This design was run with modified .lib files in place of the original ASAP7 PDK's. Gate delays, capacitances and power were changed (see the excerpt below), so these are not the results of the original ASAP7. The PDK's .lef, .gds and wire RC files are unchanged.

**config.mk**
```make
export PLATFORM = asap7
export DESIGN_NAME = dw_conv_sched
export DESIGN_NICKNAME = d
export VERILOG_FILES = /design/src/rtl/dw_conv_sched.sv
export SDC_FILE = /design/constraint.sdc
export NUM_CORES = 1
export LEC_CHECK = 0
export BC_NLDM_LIB_FILES = /design/modified/asap7sc7p5t_AO_RVT_FF_nldm_211120.lib /design/modified/asap7sc7p5t_INVBUF_RVT_FF_nldm_220122.lib /design/modified/asap7sc7p5t_OA_RVT_FF_nldm_211120.lib /design/modified/asap7sc7p5t_SIMPLE_RVT_FF_nldm_211120.lib /design/modified/asap7sc7p5t_SEQ_RVT_FF_nldm_220123.lib
export BUFFER_PORTS_ARGS = -buffer_cell BUFx2_ASAP7_75t_R
export CAP_MARGIN = 10
export CORE_UTILIZATION = 51
export CORNER = BC
export CTS_CLUSTER_DIAMETER = 8
export DETAILED_ROUTE_END_ITERATION = 10
export PLACE_DENSITY = 0.69
export SLEW_MARGIN = 5
export SYNTH_ARGS = -nofsm -noshare
export SYNTH_HDL_FRONTEND = slang
export SYNTH_SLANG_ARGS = --single-unit
```
**constraint.sdc**
```tcl
# times in ps, capacitances in fF
create_clock -name clk -period 530 [get_ports clk]
set_clock_uncertainty 15 [all_clocks]
set_input_delay 53 -clock clk [delete_from_list [all_inputs] [get_ports clk]]
set_output_delay 53 -clock clk [all_outputs]
set_load 1 [all_outputs]
```
**src/rtl/dw_conv_sched.sv**
```systemverilog
// Depthwise 3x3 convolution window scheduler: walks output positions (oh, ow, ch),
// emits one window command per step with its padding mask, and throttles on outstanding results.
module dw_conv_sched #(
   parameter int DIM_W        = 8,
   parameter int CH_W         = 10,
   parameter int MAX_INFLIGHT = 4
) (
   input  logic             clk,
   input  logic             rst_n,
   input  logic             start,
   input  logic [DIM_W-1:0] cfg_h,
   input  logic [DIM_W-1:0] cfg_w,
   input  logic [CH_W-1:0]  cfg_c,
   input  logic             cfg_stride2,
   output logic             busy,
   output logic             done,
   output logic             cfg_err,
   output logic             cmd_valid,
   input  logic             cmd_ready,
   output logic [DIM_W-1:0] cmd_row,
   output logic [DIM_W-1:0] cmd_col,
   output logic [CH_W-1:0]  cmd_ch,
   output logic [8:0]       cmd_pad_mask,
   output logic             cmd_last,
   input  logic             rsp_fire
);

   typedef enum logic [1:0] {S_IDLE, S_ISSUE, S_DRAIN} state_t;

   localparam logic [3:0] MAX_IF = 4'(MAX_INFLIGHT);

   state_t           state_q, state_d;
   logic [DIM_W-1:0] h_q, h_d, w_q, w_d;
   logic [DIM_W-1:0] ohmax_q, ohmax_d, owmax_q, owmax_d;
   logic [DIM_W-1:0] oh_q, oh_d, ow_q, ow_d;
   logic [CH_W-1:0]  cmax_q, cmax_d, ch_q, ch_d;
   logic             s2_q, s2_d;
   logic [3:0]       infl_q, infl_d;
   logic             done_q, done_d, err_q, err_d;

   logic             issue, valid_w, fire, rsp_ok, cfg_ok;
   logic             ch_wrap, ow_wrap, oh_wrap, last_pos;
   logic [DIM_W-1:0] row, col;
   logic [2:0]       row_out, col_out;
   logic [8:0]       mask;

   assign cfg_ok  = (cfg_h != '0) && (cfg_w != '0) && (cfg_c != '0);
   assign issue   = (state_q == S_ISSUE);
   assign valid_w = issue && (infl_q < MAX_IF);
   assign fire    = valid_w && cmd_ready;
   assign rsp_ok  = rsp_fire && (infl_q != 4'd0);

   assign ch_wrap  = (ch_q == cmax_q);
   assign ow_wrap  = (ow_q == owmax_q);
   assign oh_wrap  = (oh_q == ohmax_q);
   assign last_pos = ch_wrap && ow_wrap && oh_wrap;

   assign row = s2_q ? {oh_q[DIM_W-2:0], 1'b0} : oh_q;
   assign col = s2_q ? {ow_q[DIM_W-2:0], 1'b0} : ow_q;

   // Centre never leaves the map, so only the first/last row and column can spill over.
   assign row_out = {(row == h_q - DIM_W'(1)), 1'b0, (row == '0)};
   assign col_out = {(col == w_q - DIM_W'(1)), 1'b0, (col == '0)};

   always_comb begin
      mask = '0;
      for (int ky = 0; ky < 3; ky++) begin
         for (int kx = 0; kx < 3; kx++) begin
            mask[ky*3+kx] = row_out[ky] | col_out[kx];
         end
      end
   end

   always_comb begin
      infl_d = infl_q;
      if (fire && !rsp_ok)      infl_d = infl_q + 4'd1;
      else if (!fire && rsp_ok) infl_d = infl_q - 4'd1;
   end

   always_comb begin
      state_d = state_q;
      h_d     = h_q;
      w_d     = w_q;
      cmax_d  = cmax_q;
      s2_d    = s2_q;
      ohmax_d = ohmax_q;
      owmax_d = owmax_q;
      oh_d    = oh_q;
      ow_d    = ow_q;
      ch_d    = ch_q;
      done_d  = 1'b0;
      err_d   = 1'b0;
      case (state_q)
         S_IDLE: begin
            if (start) begin
               if (cfg_ok) begin
                  h_d     = cfg_h;
                  w_d     = cfg_w;
                  cmax_d  = cfg_c - CH_W'(1);
                  s2_d    = cfg_stride2;
                  // (n+1)/2 - 1 == (n-1)/2 for n >= 1
                  ohmax_d = cfg_stride2 ? (cfg_h - DIM_W'(1)) >> 1 : cfg_h - DIM_W'(1);
                  owmax_d = cfg_stride2 ? (cfg_w - DIM_W'(1)) >> 1 : cfg_w - DIM_W'(1);
                  oh_d    = '0;
                  ow_d    = '0;
                  ch_d    = '0;
                  state_d = S_ISSUE;
               end else begin
                  err_d = 1'b1;
               end
            end
         end
         S_ISSUE: begin
            if (fire) begin
               if (last_pos) begin
                  state_d = S_DRAIN;
               end else if (!ch_wrap) begin
                  ch_d = ch_q + CH_W'(1);
               end else begin
                  ch_d = '0;
                  if (!ow_wrap) begin
                     ow_d = ow_q + DIM_W'(1);
                  end else begin
                     ow_d = '0;
                     oh_d = oh_q + DIM_W'(1);
                  end
               end
            end
         end
         S_DRAIN: begin
            if (infl_d == 4'd0) begin
               done_d  = 1'b1;
               state_d = S_IDLE;
            end
         end
         default: state_d = S_IDLE;
      endcase
   end

   always_ff @(posedge clk or negedge rst_n) begin
      if (!rst_n) begin
         state_q <= S_IDLE;
         h_q     <= '0;
         w_q     <= '0;
         cmax_q  <= '0;
         s2_q    <= 1'b0;
         ohmax_q <= '0;
         owmax_q <= '0;
         oh_q    <= '0;
         ow_q    <= '0;
         ch_q    <= '0;
         infl_q  <= '0;
         done_q  <= 1'b0;
         err_q   <= 1'b0;
      end else begin
         state_q <= state_d;
         h_q     <= h_d;
         w_q     <= w_d;
         cmax_q  <= cmax_d;
         s2_q    <= s2_d;
         ohmax_q <= ohmax_d;
         owmax_q <= owmax_d;
         oh_q    <= oh_d;
         ow_q    <= ow_d;
         ch_q    <= ch_d;
         infl_q  <= infl_d;
         done_q  <= done_d;
         err_q   <= err_d;
      end
   end

   assign busy         = (state_q != S_IDLE);
   assign done         = done_q;
   assign cfg_err      = err_q;
   assign cmd_valid    = valid_w;
   assign cmd_row      = issue ? row : '0;
   assign cmd_col      = issue ? col : '0;
   assign cmd_ch       = issue ? ch_q : '0;
   assign cmd_pad_mask = issue ? mask : '0;
   assign cmd_last     = issue && last_pos;

endmodule
```
**asap7_excerpts/config.mk**
```make
# From asap7/config.mk (excerpt)
# The design's config.mk overrides what is set with ?=.
export DONT_USE_CELLS          = *x1p*_ASAP7* *xp*_ASAP7*
export DONT_USE_CELLS          += SDF* ICG*
export PLACE_DENSITY ?= 0.60
export MIN_ROUTING_LAYER       ?= M2
export MIN_CLK_ROUTING_LAYER   ?= M4
export MAX_ROUTING_LAYER       ?= M7
```
**asap7_excerpts/tech.lef**
```lef
# From asap7/lef/asap7_tech_1x_201209.lef (excerpt)
LAYER M1
  TYPE ROUTING ;
  DIRECTION VERTICAL ;
  PITCH 0.036 ;
  WIDTH 0.018 ;
END M1
LAYER M2
  TYPE ROUTING ;
  DIRECTION HORIZONTAL ;
  WIDTH 0.018 ;
  PITCH 0.045 0.036 ;
END M2
LAYER M3
  TYPE ROUTING ;
  DIRECTION VERTICAL ;
  PITCH 0.036 ;
  WIDTH 0.018 ;
END M3
LAYER M4
  TYPE ROUTING ;
  DIRECTION HORIZONTAL ;
  PITCH 0.048 ;
  WIDTH 0.024 ;
END M4
LAYER M5
  TYPE ROUTING ;
  DIRECTION VERTICAL ;
  PITCH 0.048 ;
  WIDTH 0.024 ;
END M5
LAYER M6
  TYPE ROUTING ;
  DIRECTION HORIZONTAL ;
  PITCH 0.064 ;
  WIDTH 0.032 ;
END M6
LAYER M7
  TYPE ROUTING ;
  DIRECTION VERTICAL ;
  PITCH 0.064 ;
  WIDTH 0.032 ;
  TYPE ROUTING ;
  DIRECTION VERTICAL ;
END M7
# From asap7/lef/asap7sc7p5t_28_R_1x_220121a.lef (excerpt)
SITE asap7sc7p5t
  CLASS CORE ;
  SIZE 0.054 BY 0.270 ;
END asap7sc7p5t
```
**asap7_excerpts/setRC.tcl**
```tcl
# From asap7/setRC.tcl (excerpt)
# Resistance in kohm and capacitance in fF, per um of wire. Final timing uses extracted values instead.
set_layer_rc -layer M2 -resistance 4.62311E-02 -capacitance 1.84542E-01
set_layer_rc -layer M3 -resistance 3.63251E-02 -capacitance 1.53955E-01
set_layer_rc -layer M4 -resistance 2.03083E-02 -capacitance 1.89434E-01
set_layer_rc -layer M5 -resistance 1.93005E-02 -capacitance 1.71593E-01
set_layer_rc -layer M6 -resistance 1.18619E-02 -capacitance 1.76146E-01
set_layer_rc -layer M7 -resistance 1.25311E-02 -capacitance 1.47030E-01
set_wire_rc -signal -resistance 3.23151E-02 -capacitance 1.73323E-01
set_wire_rc -clock -resistance 5.13971E-02 -capacitance 1.44549E-01
```
**asap7_excerpts/modified/cells.lib**
```liberty
/* Modified .lib (not the original ASAP7 values) */
/* Excerpt of the modified library that the flow read. It holds, for a selection of cell families,
   the type with the most total area after synthesis. It also covers part of the worst setup path
   after synthesis. Some of that path's arcs have their delay table, with only the index points near
   the path's slews and loads. Where several tables fit an arc's edges, the slowest sets its delay;
   tables that set no delay on this path are left out. Further tables are examples, with their first
   few index points only. Units and nominal conditions, the same in each file, are given once. Other
   cells, attributes and tables are omitted. */
/* /design/modified/asap7sc7p5t_AO_RVT_FF_nldm_211120.lib (modified) */
library (asap7sc7p5t_AO_RVT_FF_nldm_211120) {
  delay_model : table_lookup;
  capacitive_load_unit (1,ff);
  leakage_power_unit : "1pW";
  time_unit : "1ps";
  voltage_unit : "1V";
  nom_voltage : 0.77;
  lu_table_template (delay_template_7x7_x1) {
    variable_1 : input_net_transition;
    variable_2 : total_output_net_capacitance;
  }
  power_lut_template (power_template_7x7_x1) {
    variable_1 : input_transition_time;
    variable_2 : total_output_net_capacitance;
  }
  cell (AO21x1_ASAP7_75t_R) {
    area : 0.08748;
    leakage_power () {
      value : 45.1083;
    }
    pin (Y) {
      direction : output;
      function : "(A1 * A2) + (B)";
      timing () {
        related_pin : "B";
        timing_sense : positive_unate;
        timing_type : combinational;
        when : "(!A1 * A2)";
        cell_fall (delay_template_7x7_x1) {
          index_1 ("5, 10");
          index_2 ("0.72, 1.44, 2.88, 5.76");
          values ( \
            "16.9341, 19.4009, 23.6863, 31.5037", \
            "18.1938, 20.6625, 24.9353, 32.7647" \
          );
        }
      }
      internal_power () {
        related_pin : "B";
        when : "(!A1 * !A2)";
        rise_power (power_template_7x7_x1) {
          index_1 ("5, 10, 20");
          index_2 ("0.72, 1.44");
          values ( \
            "0.160686, 0.168246", \
            "0.152971, 0.159191", \
            "0.148453, 0.154092" \
          );
        }
      }
    }
    pin (A1) {
      direction : input;
      capacitance : 0.719209;
      rise_capacitance : 0.719209;
      fall_capacitance : 0.709453;
    }
    pin (A2) {
      direction : input;
      capacitance : 0.735641;
      rise_capacitance : 0.735641;
      fall_capacitance : 0.735441;
    }
    pin (B) {
      direction : input;
      capacitance : 0.735977;
      rise_capacitance : 0.727109;
      fall_capacitance : 0.735977;
    }
  }
}
/* /design/modified/asap7sc7p5t_INVBUF_RVT_FF_nldm_220122.lib (modified) */
library (asap7sc7p5t_INVBUF_RVT_FF_nldm_211120) {
  lu_table_template (delay_template_7x7_x1) {
    variable_1 : input_net_transition;
    variable_2 : total_output_net_capacitance;
  }
  cell (BUFx2_ASAP7_75t_R) {
    area : 0.0729;
    leakage_power () {
      value : 34.7914;
    }
    pin (Y) {
      direction : output;
      function : "A";
      timing () {
        related_pin : "A";
        timing_sense : positive_unate;
        timing_type : combinational;
        cell_fall (delay_template_7x7_x1) {
          index_1 ("10, 20, 40, 80");
          index_2 ("5.76, 11.52");
          values ( \
            "22.9241, 30.4886", \
            "26.3434, 33.8619", \
            "31.8077, 39.425", \
            "39.3424, 47.1705" \
          );
        }
      }
    }
    pin (A) {
      direction : input;
      capacitance : 0.54819;
      rise_capacitance : 0.54819;
      fall_capacitance : 0.547871;
    }
  }
  cell (INVx1_ASAP7_75t_R) {
    area : 0.04374;
    leakage_power () {
      value : 16.3081;
    }
    pin (Y) {
      direction : output;
      function : "!A";
      timing () {
        related_pin : "A";
        timing_sense : negative_unate;
        timing_type : combinational;
        cell_rise (delay_template_7x7_x1) {
          index_1 ("5, 10, 20");
          index_2 ("0.72, 1.44");
          values ( \
            "4.73622, 6.5371", \
            "6.08402, 8.07062", \
            "7.99143, 10.6302" \
          );
        }
      }
    }
    pin (A) {
      direction : input;
      capacitance : 0.69739;
      rise_capacitance : 0.697352;
      fall_capacitance : 0.69739;
    }
  }
}
/* /design/modified/asap7sc7p5t_OA_RVT_FF_nldm_211120.lib (modified) */
library (asap7sc7p5t_OA_RVT_FF_nldm_211120) {
  lu_table_template (delay_template_7x7_x1) {
    variable_1 : input_net_transition;
    variable_2 : total_output_net_capacitance;
  }
  cell (OAI21x1_ASAP7_75t_R) {
    area : 0.11664;
    leakage_power () {
      value : 62.2707;
    }
    pin (Y) {
      direction : output;
      function : "(!A1 * !A2) + (!B)";
      timing () {
        related_pin : "A1";
        timing_sense : negative_unate;
        timing_type : combinational;
        cell_rise (delay_template_7x7_x1) {
          index_1 ("5, 10");
          index_2 ("0.72, 1.44");
          values ( \
            "9.83509, 12.3067", \
            "11.7771, 14.2099" \
          );
        }
      }
    }
    pin (A1) {
      direction : input;
      capacitance : 1.05333;
      rise_capacitance : 1.05333;
      fall_capacitance : 1.04118;
    }
    pin (A2) {
      direction : input;
      capacitance : 0.917082;
      rise_capacitance : 0.915968;
      fall_capacitance : 0.917082;
    }
    pin (B) {
      direction : input;
      capacitance : 1.17206;
      rise_capacitance : 1.17153;
      fall_capacitance : 1.17206;
    }
  }
}
/* /design/modified/asap7sc7p5t_SIMPLE_RVT_FF_nldm_211120.lib (modified) */
library (asap7sc7p5t_SIMPLE_RVT_FF_nldm_250407) {
  lu_table_template (delay_template_7x7) {
    variable_1 : input_net_transition;
    variable_2 : total_output_net_capacitance;
  }
  power_lut_template (power_template_7x7) {
    variable_1 : input_transition_time;
    variable_2 : total_output_net_capacitance;
  }
  cell (AND2x2_ASAP7_75t_R) {
    area : 0.08748;
    cell_leakage_power : 42.0392;
    leakage_power () {
      value : 42.0392;
    }
    pin (Y) {
      direction : output;
      function : "(A * B)";
    }
    pin (A) {
      direction : input;
      capacitance : 0.616424;
      rise_capacitance : 0.616424;
      fall_capacitance : 0.604117;
    }
    pin (B) {
      direction : input;
      capacitance : 0.628942;
      rise_capacitance : 0.627992;
      fall_capacitance : 0.628942;
    }
  }
  cell (AND4x1_ASAP7_75t_R) {
    area : 0.10206;
    pin (Y) {
      direction : output;
      function : "(A * B * C * D)";
      timing () {
        related_pin : "A";
        timing_sense : positive_unate;
        timing_type : combinational;
        cell_rise (delay_template_7x7) {
          index_1 ("10, 20, 40");
          index_2 ("1.44, 2.88");
          values ( \
            "34.8446, 42.1399", \
            "38.7375, 46.0108", \
            "44.5334, 52.0175" \
          );
        }
      }
      timing () {
        related_pin : "D";
        timing_sense : positive_unate;
        timing_type : combinational;
        cell_rise (delay_template_7x7) {
          index_1 ("5, 10");
          index_2 ("0.72, 1.44");
          values ( \
            "32.5265, 36.886", \
            "33.4278, 37.7832" \
          );
        }
      }
    }
    pin (A) {
      direction : input;
      capacitance : 0.716773;
      rise_capacitance : 0.715463;
      fall_capacitance : 0.716773;
    }
    pin (B) {
      direction : input;
      capacitance : 0.669106;
      rise_capacitance : 0.669106;
      fall_capacitance : 0.657614;
    }
    pin (C) {
      direction : input;
      capacitance : 0.667201;
      rise_capacitance : 0.667201;
      fall_capacitance : 0.654689;
    }
    pin (D) {
      direction : input;
      capacitance : 0.686761;
      rise_capacitance : 0.686761;
      fall_capacitance : 0.673454;
    }
  }
  cell (NAND2x1_ASAP7_75t_R) {
    area : 0.08748;
    cell_leakage_power : 56.2276;
    leakage_power () {
      value : 56.2276;
    }
    pin (Y) {
      direction : output;
      function : "(!A) + (!B)";
      timing () {
        related_pin : "A";
        timing_sense : negative_unate;
        timing_type : combinational;
        cell_rise (delay_template_7x7) {
          index_1 ("5, 10, 20");
          index_2 ("0.72, 1.44, 2.88");
          values ( \
            "8.60798, 10.8305, 15.1507", \
            "10.4273, 12.6631, 17.0127", \
            "13.6467, 16.3069, 20.828" \
          );
        }
      }
    }
    pin (A) {
      direction : input;
      capacitance : 1.20846;
      rise_capacitance : 1.20846;
      fall_capacitance : 1.17075;
    }
    pin (B) {
      direction : input;
      capacitance : 1.21022;
      rise_capacitance : 1.20841;
      fall_capacitance : 1.21022;
    }
  }
  cell (NOR2x1_ASAP7_75t_R) {
    area : 0.08748;
    cell_leakage_power : 24.3126;
    leakage_power () {
      value : 24.3126;
    }
    pin (Y) {
      direction : output;
      function : "(!A * !B)";
      timing () {
        related_pin : "A";
        timing_sense : negative_unate;
        timing_type : combinational;
        cell_rise (delay_template_7x7) {
          index_1 ("5, 10, 20");
          index_2 ("0.72, 1.44, 2.88");
          values ( \
            "8.30596, 10.6185, 15.1415", \
            "9.79789, 12.1842, 16.7298", \
            "11.72, 14.5651, 19.616" \
          );
        }
      }
    }
    pin (A) {
      direction : input;
      capacitance : 1.07855;
      rise_capacitance : 1.04222;
      fall_capacitance : 1.07855;
    }
    pin (B) {
      direction : input;
      capacitance : 1.09315;
      rise_capacitance : 1.09315;
      fall_capacitance : 1.09121;
    }
  }
  cell (OR2x2_ASAP7_75t_R) {
    area : 0.08748;
    pin (Y) {
      direction : output;
      function : "(A) + (B)";
      timing () {
        related_pin : "A";
        timing_sense : positive_unate;
        timing_type : combinational;
        cell_rise (delay_template_7x7) {
          index_1 ("20, 40, 80");
          index_2 ("1.44, 2.88");
          values ( \
            "21.7916, 24.5166", \
            "26.736, 29.5149", \
            "33.3357, 36.2625" \
          );
        }
      }
    }
    pin (A) {
      direction : input;
      capacitance : 0.717649;
      rise_capacitance : 0.701889;
      fall_capacitance : 0.717649;
    }
    pin (B) {
      direction : input;
      capacitance : 0.715053;
      rise_capacitance : 0.715053;
      fall_capacitance : 0.714339;
    }
  }
  cell (OR4x1_ASAP7_75t_R) {
    area : 0.10206;
    cell_leakage_power : 28.6818;
    leakage_power () {
      value : 28.6818;
    }
    pin (Y) {
      direction : output;
      function : "(A) + (B) + (C) + (D)";
    }
    pin (A) {
      direction : input;
      capacitance : 0.821163;
      rise_capacitance : 0.821163;
      fall_capacitance : 0.819225;
    }
    pin (B) {
      direction : input;
      capacitance : 0.767056;
      rise_capacitance : 0.75268;
      fall_capacitance : 0.767056;
    }
    pin (C) {
      direction : input;
      capacitance : 0.765418;
      rise_capacitance : 0.749583;
      fall_capacitance : 0.765418;
    }
    pin (D) {
      direction : input;
      capacitance : 0.788054;
      rise_capacitance : 0.770838;
      fall_capacitance : 0.788054;
    }
  }
  cell (TIEHIx1_ASAP7_75t_R) {
    area : 0.04374;
    cell_leakage_power : 0.328641;
    leakage_power () {
      value : 0.328641;
    }
    pin (H) {
      direction : output;
      function : "1";
    }
  }
  cell (XNOR2x2_ASAP7_75t_R) {
    area : 0.16038;
    pin (Y) {
      direction : output;
      function : "(A * B) + (!A * !B)";
      timing () {
        related_pin : "A";
        timing_sense : non_unate;
        timing_type : combinational;
        cell_rise (delay_template_7x7) {
          index_1 ("10, 20");
          index_2 ("1.44, 2.88, 5.76");
          values ( \
            "22.3285, 24.6468, 28.7948", \
            "24.3912, 26.7065, 30.8652" \
          );
        }
      }
    }
    pin (A) {
      direction : input;
      capacitance : 1.43938;
      rise_capacitance : 1.43085;
      fall_capacitance : 1.43938;
    }
    pin (B) {
      direction : input;
      capacitance : 1.34907;
      rise_capacitance : 1.34907;
      fall_capacitance : 1.22123;
    }
  }
  cell (XOR2x2_ASAP7_75t_R) {
    area : 0.16038;
    cell_leakage_power : 113.558;
    leakage_power () {
      value : 113.558;
    }
    pin (Y) {
      direction : output;
      function : "(A * !B) + (!A * B)";
      internal_power () {
        related_pin : "B";
        rise_power (power_template_7x7) {
          index_1 ("5, 10, 20");
          index_2 ("1.44, 2.88");
          values ( \
            "0.971398, 0.981543", \
            "0.9622, 0.974395", \
            "0.95699, 0.968431" \
          );
        }
      }
    }
    pin (A) {
      direction : input;
      capacitance : 1.32445;
      rise_capacitance : 1.2219;
      fall_capacitance : 1.32445;
    }
    pin (B) {
      direction : input;
      capacitance : 1.43871;
      rise_capacitance : 1.43871;
      fall_capacitance : 1.43002;
    }
  }
}
/* /design/modified/asap7sc7p5t_SEQ_RVT_FF_nldm_220123.lib (modified) */
library (asap7sc7p5t_SEQ_RVT_FF_nldm_220123) {
  lu_table_template (delay_template_7x7) {
    variable_1 : input_net_transition;
    variable_2 : total_output_net_capacitance;
  }
  power_lut_template (passive_power_template_7x1) {
    variable_1 : input_transition_time;
  }
  cell (DFFASRHQNx1_ASAP7_75t_R) {
    area : 0.37908;
    leakage_power () {
      value : 133.47;
    }
    pin (QN) {
      direction : output;
      function : "IQN";
      timing () {
        related_pin : "CLK";
        timing_sense : non_unate;
        timing_type : rising_edge;
        cell_fall (delay_template_7x7) {
          index_1 ("5, 10");
          index_2 ("0.72, 1.44, 2.88");
          values ( \
            "54.7836, 60.6611, 70.1349", \
            "57.0819, 62.9668, 72.4417" \
          );
        }
      }
    }
    pin (CLK) {
      direction : input;
      capacitance : 0.437742;
      rise_capacitance : 0.437742;
      fall_capacitance : 0.437573;
      internal_power () {
        when : "(!D * !RESETN * !SETN * !QN)";
        rise_power (passive_power_template_7x1) {
          index_1 ("5, 10, 20");
          values ( \
            "0.3345, 0.32966, 0.324972" \
          );
        }
      }
    }
    pin (D) {
      direction : input;
      capacitance : 0.542383;
      rise_capacitance : 0.542383;
      fall_capacitance : 0.539845;
    }
    pin (RESETN) {
      direction : input;
      capacitance : 0.698531;
      rise_capacitance : 0.698531;
      fall_capacitance : 0.696264;
    }
    pin (SETN) {
      direction : input;
      capacitance : 1.01308;
      rise_capacitance : 1.01104;
      fall_capacitance : 1.01308;
    }
    ff (IQN,IQNN) {
      clear : "!SETN";
      clocked_on : "CLK";
      next_state : "!D";
      preset : "!RESETN";
    }
  }
}
```
(results with the modified .lib)
* The excerpt's cells in the synthesized netlist *
cells by type
  cell                           count  area of all instances (um2)
  DFFASRHQNx1                    77     29.189
  AO21x1                         63     5.511
  XOR2x2                         30     4.811
  NOR2x1                         49     4.287
  AND2x2                         41     3.587
  XNOR2x2                        20     3.208
  BUFx2                          37     2.697
  OAI21x1                        22     2.566
  INVx1                          52     2.274
  OR4x1                          19     1.939
  NAND2x1                        20     1.750
  OR2x2                          16     1.400
  AND4x1                         10     1.021
  TIEHIx1                        1      0.044
  types not in the excerpt (26)  192    21.637
  total                          649    85.920

* Cell delays on the worst setup path before layout *
OpenSTA, ideal clock, no wires.

start of the path
  path type = reg2out
  clock arrival at the launching flip-flop = 0.0 ps

arc by arc
  cell         timing arc  transitions  slew at the input (ps)  fanout  load (fF)  arc delay (ps)  output arrival (ps)
  DFFASRHQNx1  CLK->QN     rise->fall   0.0                     4       2.45       65.0            65.0
  BUFx2        A->Y        fall->fall   36.8                    10      6.34       31.7            96.7
  BUFx2        A->Y        fall->fall   21.1                    10      7.51       28.9            125.7
  AND2x2       B->Y        fall->fall   23.6                    1       0.74       28.0            153.7
  AO21x1       B->Y        fall->fall   8.9                     2       2.53       23.6            177.3
  XNOR2x2      A->Y        fall->rise   17.9                    1       0.69       22.8            200.0
  AND4x1       D->Y        rise->rise   7.0                     1       0.72       32.9            232.9
  AND4x1       A->Y        rise->rise   16.4                    3       2.40       42.2            275.1
  OR2x2        A->Y        rise->rise   30.6                    1       1.00       23.6            298.7

at the end point
  arrival = 298.7 ps
  required time = 462.0 ps
  setup slack = 163.3 ps

(results with the modified .lib)
==> metrics <==
CTS tree done; Slew Limit Fails 0; synthesized instance count about 650; Max-Cap Viols 0; H-tree depth 3; CTS Hold Bufs 9; Initial Util 0.525; dpl cells roughly 850; vias in the first global route slightly below 6000; first-pass GRT wire length about 2800 µm; Cell Count, Final, Fillers Out 875; post-cts resize count 0; M3 routed WL ~800 µm; input/output buffers 70; layout net count between 800 and 900; Post-DP HPWL ~1300 µm; drc violations 0; fillers approximately 900; ANT nets after route 0; Tcrit/Tclk final 0.934; power after layout ~1.5 mW; part of the power in combinational logic 0.604; diode count 0; Fmax between 2000 and 2500 MHz; Peak VDD IR around 0.0034 V; die width about 15 µm; final hold violation count 1; Via density 7.14; share of cells above drive strength 1 0.348; P_int approximately 0.84 mW; core area around 160 µm²; global router's overall resource usage 0.0951; worst slew pin tran roughly 140 ps; Die Ht 15.0 µm; largest net degree at the start of global routing 41; RSZ-0062 raised after global routing no; minimum clock period 495 ps; required time worst endpoint around 460 ps; Static Leak just under 30 nW; Worst-Skew Late Latency about 52 ps; post-synth cell types 40; dpl cell area roughly 93 µm²; wire length on M4 around 140 µm; pre-CTS setup slack around 80 ps; Critical path origin s2_q; register area share after synthesis 0.340; Core Rows between 40 and 50; P_sw between 0.6 and 0.7 mW; grt ovf 0; detail-routed net length per standard cell approximately 2.0 µm; worst flop-to-flop path startpoint state_q[0]; Min Hold Slack -1.08 ps; critical path class reg -> out; die area 224 µm²; CTS sink count 77; clk root buf BUFx4; CTS max path bufs 2; Power Density between 15000 and 20000 nW/µm²; clock transition at the registers of the reported paths around 20 ps; IO Count 72; GPL Wtd Cong 0.554; min-delay worst type in -> async; Routed WL between 1500 and 2000 µm; Reg power frac 0.316; WL M2 roughly 720 µm; setup TNS 0 ps; vias 6246; CP endpoint kind output port; clock network power share 0.081; relative max-transition margin 0.548; status complete, but fails checks; CTS Buf Count 9; failing checks hold timing; DR pass1 iterations 3; syn_area_per_cell ~0.13 µm²; PnR worst setup slack about 35 ps; Syn Std Cell Area ~86 µm²; flops & latches, synth between 70 and 80; fin area 95.6 µm²; switching fraction of total power 0.441; Max FO, Critical Path 21; Setup crit start kind flop; Final setup viols 0; CP arrival ~430 ps; synth-to-layout area growth 11.3%; Ys Warns 1; setup repair bufs after CTS 0; drt initial violations about 190
[sequential cells by signal, summed over array words and instances, names as in the netlist, 4 cells and up]
name / cells
ch_q: 10
ow_q: 8
oh_q: 8
w_q: 8
h_q: 8
ohmax_q: 8
owmax_q: 8
infl_q: 4
cmax_q: 10
[metal layers]
| metal | vias to the layer above | track usage |
|---|---|---|
| M7 | - | 0 |
| M4 | 64 | 0.0211 |
| M2 | 3441 | 0.238 |
| M6 | 0 | 0 |
| M5 | 2 | 0.0285 |
| M3 | 348 | 0.178 |
| M1 | 2391 | - |
[power groups by stage]
stage / sequential, mW / combinational [mW] / clock (mW)
2_1_floorplan: 0.419 / 0.852 / 0
3_3_place_gp: 0.474 / 0.886 / 0
3_5_place_dp: 0.477 / 0.899 / 0
4_1_cts: 0.470 / 0.902 / 0.122
5_1_grt: 0.480 / 0.944 / 0.128
6_report: 0.471 / 0.902 / 0.120
[per-stage QoR]
stage               hold slack [ps]  utilization
floorplan                      12.6            -
global placement               46.7        0.569
detailed placement             47.4        0.569
CTS                           0.122        0.582
global route                 0.0952        0.584
finish                        -1.08        0.584
[cell usage after synthesis (all sizes together)]
cell type,n,area share
AND2,43,0.045
AND3,38,0.039
AND4,10,0.012
AND5,2,0.0027
AO21,71,0.074
AO22,7,0.011
AO221,6,0.010
AO32,4,0.0054
AOI21,27,0.037
AOI211,1,0.0020
AOI22,6,0.010
BUF,54,0.058
DFFASRHQN,77,0.34
INV,52,0.026
NAND2,20,0.020
NAND3,3,0.0071
NOR2,49,0.050
NOR3,5,0.0093
OA21,24,0.029
OA211,14,0.019
OA22,1,0.0017
OAI21,22,0.030
OAI22,2,0.0034
OR2,16,0.016
OR3,21,0.021
OR4,21,0.025
OR5,1,0.0014
TIEHI,1,0.00051
TIELO,1,0.00051
XNOR2,20,0.037
XOR2,30,0.056
[final cells by class]
class                           instances  area (µm²)  area share
Multi-Input combinational cell        464        49.4       0.516
Sequential cell                        77        29.2       0.305
Timing Repair Buffer                   94        7.03      0.0735
Tie cell                               78        3.41      0.0357
Tap cell                               94        2.74      0.0287
Inverter                               52        2.27      0.0238
Clock buffer                           10        1.09      0.0114
Clock inverter                          6       0.496     0.00519
[final timing paths]
path                                    to  cells after the start  slack, ps
setup / recovery           cmd_pad_mask[6]                      8         35
hold / removal                     ch_q[8]                      2         -1
setup reg to reg                   oh_q[0]                      7         73
hold reg to reg                 owmax_q[7]                      1         47
max in group asynchronous        infl_q[3]                      3        407
min in group clk                    w_q[2]                      2          3
[critical path, stage by stage, from the launching register on]
cell,delay (ps)
DFFASRHQNx1,105
INVx1,72
AO21x1,35
XOR2x2,25
AOI22x1,13
AND4x1,36
AND4x1,46
OR2x2,24
BUFx2,14
[logic make-up (layout without fill, tap and decap cells)]
logic type,count (synthesis),after routing,synth area share
other,2,78,0.00102
XOR/XNOR,50,50,0.0933
AO/OA/AOI/OAI,185,185,0.231
flip-flops,77,77,0.340
AND/OR/NAND/NOR,229,229,0.250
buffers and inverters,106,162,0.0847
[cells in the final DEF, fill, tap and decap left out, types with 16 or more instances in the layout]
master,n
AND2x2,41
AND3x1,35
AO21x1,63
AOI21x1,27
BUFx2,82
DFFASRHQNx1,77
INVx1,52
NAND2x1,20
NOR2x1,49
OA21x2,24
OAI21x1,22
OR2x2,16
OR3x1,21
OR4x1,19
TIEHIx1,77
XNOR2x2,20
XOR2x2,30
Power figures use the tool's default switching activity.
